--- config.mk ---
export PLATFORM = asap7
export DESIGN_NAME = rga_bus_master
export DESIGN_NICKNAME = d
export VERILOG_FILES = /design/src/rtl/rga_bus_master.sv
export SDC_FILE = /design/constraint.sdc
export NUM_CORES = 1
export LEC_CHECK = 0
export BUFFER_PORTS_ARGS = -buffer_cell BUFx3_ASAP7_75t_R
export CORE_ASPECT_RATIO = 0.5
export CORE_MARGIN = 1
export CORE_UTILIZATION = 25
export CORNER = WC
export DETAILED_ROUTE_END_ITERATION = 7
export PLACE_DENSITY = 0.46
export SETUP_SLACK_MARGIN = 15.0
export SLEW_MARGIN = 40
export SYNTH_ARGS = -nofsm -noshare
export SYNTH_HDL_FRONTEND = slang
export SYNTH_SLANG_ARGS = --single-unit
--- constraint.sdc ---
# times in ps, capacitances in fF
create_clock -name clk -period 480 [get_ports clk]
set_input_delay 24 -clock clk [delete_from_list [all_inputs] [get_ports clk]]
set_output_delay 24 -clock clk [all_outputs]
set_load 1 [all_outputs]
--- src/rtl/rga_bus_master.sv ---
// Register-bus initiator: queues write/read requests and issues one RGA/DB slot
// per CCK cycle, paced by the CCK rising edge, the mid-high cckq strobe and the CCK fall.
module rga_bus_master #(
  parameter int         FIFO_DEPTH = 4,
  parameter logic [7:0] IDLE_RGA   = 8'hFF
) (
  input  logic        clk,
  input  logic        reset,
  input  logic        cck,
  input  logic        cckq,
  input  logic        req_valid,
  output logic        req_ready,
  input  logic        req_read,
  input  logic [7:0]  req_addr,
  input  logic [15:0] req_data,
  output logic [7:0]  rga,
  output logic [15:0] db_out,
  output logic        db_oen,
  input  logic [15:0] db_in,
  output logic [15:0] rd_data,
  output logic        rd_valid,
  output logic        busy
);

  localparam int AW = $clog2(FIFO_DEPTH);
  localparam logic [AW:0] FULL_COUNT = (AW+1)'(FIFO_DEPTH);

  typedef enum logic [1:0] {IDLE, WR_ADDR, WR_DATA, RD_WAIT} state_t;

  state_t        state;
  logic          cck_d;
  logic          slot_start;
  logic          cck_fall;
  logic          slot_active;
  logic [24:0]   fifo_mem [FIFO_DEPTH];
  logic [AW-1:0] wr_ptr;
  logic [AW-1:0] rd_ptr;
  logic [AW:0]   count;
  logic [AW:0]   count_next;
  logic          push;
  logic          pop;
  logic [24:0]   head;

  assign slot_start = cck & ~cck_d;
  assign cck_fall   = ~cck & cck_d;
  assign push       = req_valid & req_ready;
  assign pop        = slot_start & (count != '0);
  assign head       = fifo_mem[rd_ptr];
  assign busy       = (count != '0) | slot_active;

  always_ff @(posedge clk) begin
    if (reset) cck_d <= 1'b0;
    else       cck_d <= cck;
  end

  always_comb begin
    count_next = count;
    if (push && !pop)      count_next = count + (AW+1)'(1);
    else if (pop && !push) count_next = count - (AW+1)'(1);
  end

  // Entry layout: {read, addr[7:0], data[15:0]}; storage needs no reset since pointers gate it
  always_ff @(posedge clk) begin
    if (push) fifo_mem[wr_ptr] <= {req_read, req_addr, req_data};
  end

  always_ff @(posedge clk) begin
    if (reset) begin
      wr_ptr    <= '0;
      rd_ptr    <= '0;
      count     <= '0;
      req_ready <= 1'b0;
    end else begin
      if (push) wr_ptr <= wr_ptr + AW'(1);
      if (pop)  rd_ptr <= rd_ptr + AW'(1);
      count     <= count_next;
      req_ready <= (count_next != FULL_COUNT);
    end
  end

  // Slot start overrides whatever phase the previous slot reached
  always_ff @(posedge clk) begin
    if (reset) begin
      state       <= IDLE;
      rga         <= IDLE_RGA;
      db_out      <= '0;
      db_oen      <= 1'b0;
      rd_data     <= '0;
      rd_valid    <= 1'b0;
      slot_active <= 1'b0;
    end else begin
      rd_valid <= 1'b0;
      if (slot_start) begin
        db_oen <= 1'b0;
        if (count == '0) begin
          rga         <= IDLE_RGA;
          slot_active <= 1'b0;
          state       <= IDLE;
        end else begin
          rga         <= head[23:16];
          slot_active <= 1'b1;
          if (head[24]) begin
            state <= RD_WAIT;
          end else begin
            db_out <= head[15:0];
            state  <= WR_ADDR;
          end
        end
      end else begin
        case (state)
          WR_ADDR: begin
            if (cckq) begin
              db_oen <= 1'b1;
              state  <= WR_DATA;
            end
          end
          RD_WAIT: begin
            if (cck_fall) begin
              rd_data  <= db_in;
              rd_valid <= 1'b1;
              state    <= IDLE;
            end
          end
          default: ;
        endcase
      end
    end
  end

endmodule

==> flow_summary.ini <==
[die]
core_sq_um = 396.5
fp-row-count = 52
start_util_pct = 25.19
die_h_microns = 16.13
die_w_microns = 30.27
pin_count = 90
fp.dieArea_sq_um = 488.3

[cts]
cts_buffers = 17
postCtsSetupRepairBufs = 0
cts_resized = 0
cts_sinks = 156
cts_hold_buffers = 131
htreeDepth = 4
insertion_delay_ps = 123
cts-root-buf = BUFx8
clock_path_buffers = 2
clk_pin_slew_ps = 21
cts_tree = built

[synth]
yosysWarnings = 1
ys_seq_area_share_pct = 45.54
syn_inst = 777
synth_xor_xnor_area_share_pct = 0.1606
synth_fp_nets = 823
ys.flop_type = DFFHQNx1
synthAdderAreaFrac_pct = 0
syn_avg_cell_area_sq_um = 0.1286
async_flop_share_pct = 0
synth_comb_area_leader = compound AO/OA/AOI/OAI gates
synth_simple_gate_area_share_pct = 20.07
ys_types = 28
synth-compound-area-share_pct = 22.07
synth-seq-cells = 156
synth.cell_area_sq_um = 99.89

[outcome]
outcome = completed

[drt]
drtIter0Drc = 158
antenna_left = 0
firstDrtPassIters = 4
avgViaCountPerCell = 6.407
wl_per_cell_microns = 1.976
vias = 7009
drc = 0
routed_wl_microns = 2162

[placement]
dpl-instance-area_sq_um = 105.7
hpwl_microns = 1351
dp.cells = 929
preCtsSetupSlack_ps = 68.03
gp_congestion = 0.5334
io_buffers = 89

[worst_hold_path]
worstHoldStart = req_data[6]
hold_end = fifo_mem[2][6]$_DFFE_PP_
min_path_cells = 4
hp-class = input port to flip-flop

[sta]
fin_skew_ps = 18.93
finalHoldViolCount = 0
worst_slack_ps = 43.95
worst_pin_slew_ps = 176.2
clock.fmax_ghz = 2.293
fin_crit_sh_pct = 90.84
rsz0062_at_grt = false
hold_ws_ps = 4.009
slew_headroom_pct = 44.93
setup_violations = 0
post-route-min-period_ps = 436.1
slew_viol_final = 0
finalSetupTns_ps = 0

[power]
p_leak_nw = 1587
powerDensity_mw_per_mm2 = 8065
irDropWorstVdd_uv = 2690
total_power_mw = 1.002

[worst_setup_path]
worstPathCellList = BUFx5 > OA211x2 > OR5x1 > OA211x2
critPathMaxStageDelay_ps = 124
cp-start-kind = flip-flop
reg2reg_to = db_out[12]$_SDFFE_PP0P_
rrSetupSlack_ps = 44
arrival_ps = 539
crit_required_ps = 583
reg2regPathDepth = 4
crit_slowest_cell = DFFHQNx3
critPathCaptureType = flip-flop
crit_type = flip-flop to flip-flop
path_max_fanout = 40
path_common_cell = OA211x2

[cells_and_area]
multiInputGateArea_sq_um = 42.25
num_antenna_cells = 0
regArea_sq_um = 45.52
n_fill_cell = 1918
final_common_cell = DFFHQNx1
final_util_pct = 31.34
fin_area_sq_um = 124.3
areaGrowthSynthToFinish_pct = 24.39
finalNonFillerCells = 1094
drive_above_1_share_pct = 42.37
final_cell_mix = DFFHQNx1, BUFx2, INVx1, NAND2x1, BUFx3
nNetsFinal = 996

[global_routing]
grt_usage_pct = 5.475
grt_max_degree = 52
grt_pass1_wl_microns = 3374
grt_pass1_vias = 6748
grt_overflow = 0

[run]
max-cap-violations = 0
Yosys cell counts (all sizes together) (2+ instances only):
master | n | area [sq um]
DFFHQN | 156 | 45.49
INV | 103 | 4.505
NAND2 | 96 | 8.398
BUF | 87 | 7.640
OA211 | 85 | 9.914
AO21 | 80 | 6.998
NOR2 | 80 | 6.998
OA21 | 32 | 3.266
OR5 | 18 | 2.100
OA33 | 8 | 1.166
AND3 | 7 | 0.6269
AND4 | 5 | 0.5103
AND2 | 4 | 0.3499
OR3 | 4 | 0.3499
AOI211 | 2 | 0.3499
OR2 | 2 | 0.1750
flip-flops by register name, summed over array words and instances (netlist names), 2 cells and up, named ones only:
name and flops:
state 2, db_out 16, rd_ptr 2, count 3
rga 8, fifo_mem 100, rd_data 16, wr_ptr 2
worst max-delay path by stage:
stage / endpoint / depth (start not counted) / start / slack, ps
floorplan: db_out[10]$_SDFFE_PP0P_ / 7 / count[1]$_SDFF_PP0_ / 64
global placement: db_out[10]$_SDFFE_PP0P_ / 4 / flip-flop / 70
detailed placement: db_out[12]$_SDFFE_PP0P_ / 4 / flip-flop / 68
CTS: fifo_mem[0][11]$_DFFE_PP_ / 6 / req_ready$_SDFF_PP0_ / 54
global route: fifo_mem[0][18]$_DFFE_PP_ / 6 / req_ready$_SDFF_PP0_ / 34
finish: db_out[12]$_SDFFE_PP0P_ / 4 / flip-flop / 44
cell families after synthesis:
| logic type | after synthesis |
|---|---|
| AND/OR/NAND/NOR | 220 |
| buffers and inverters | 190 |
| flip-flops | 156 |
| XOR/XNOR | 1 |
| AO/OA/AOI/OAI | 210 |
critical path, delay by kind of cell, from the launching register on:
kind	cells	cell delay (ps)
AO/OA/AOI/OAI	2	126
buffers and inverters	1	80
AND/OR/NAND/NOR	1	71
flip-flops	1	124
routing by layer:
layer / share of wire (%) / routed length (microns) / track usage [%] / vias to the layer above
M1: - / - / - / 2903
M2: 43 / 937 / 12.15 / 3735
M3: 49 / 1052 / 11.22 / 287
M4: 4.5 / 98 / 1.583 / 84
M5: 3.4 / 74 / 1.620 / 0
M6: 0 / 0 / 0 / 0
M7: 0 / 0 / 0 / -
power breakdown:
part           internal (mW)  switching (mW)  total [mW]  leakage [nW]
Combinational          0.110          0.0666       0.178           949
Sequential             0.386          0.0358       0.422           467
Clock                  0.258           0.144       0.402           170
Total                  0.754           0.247        1.00          1590
cell type report:
class / instances / area share [%]
clock buffer: 23 / 5.644
clock inverter: 9 / 1.443
inverter: 103 / 3.638
multi-input combinational: 431 / 34.01
sequential: 156 / 36.63
tap: 131 / 3.074
timing repair buffer: 241 / 15.56
(Power assumes the default switching activity.)
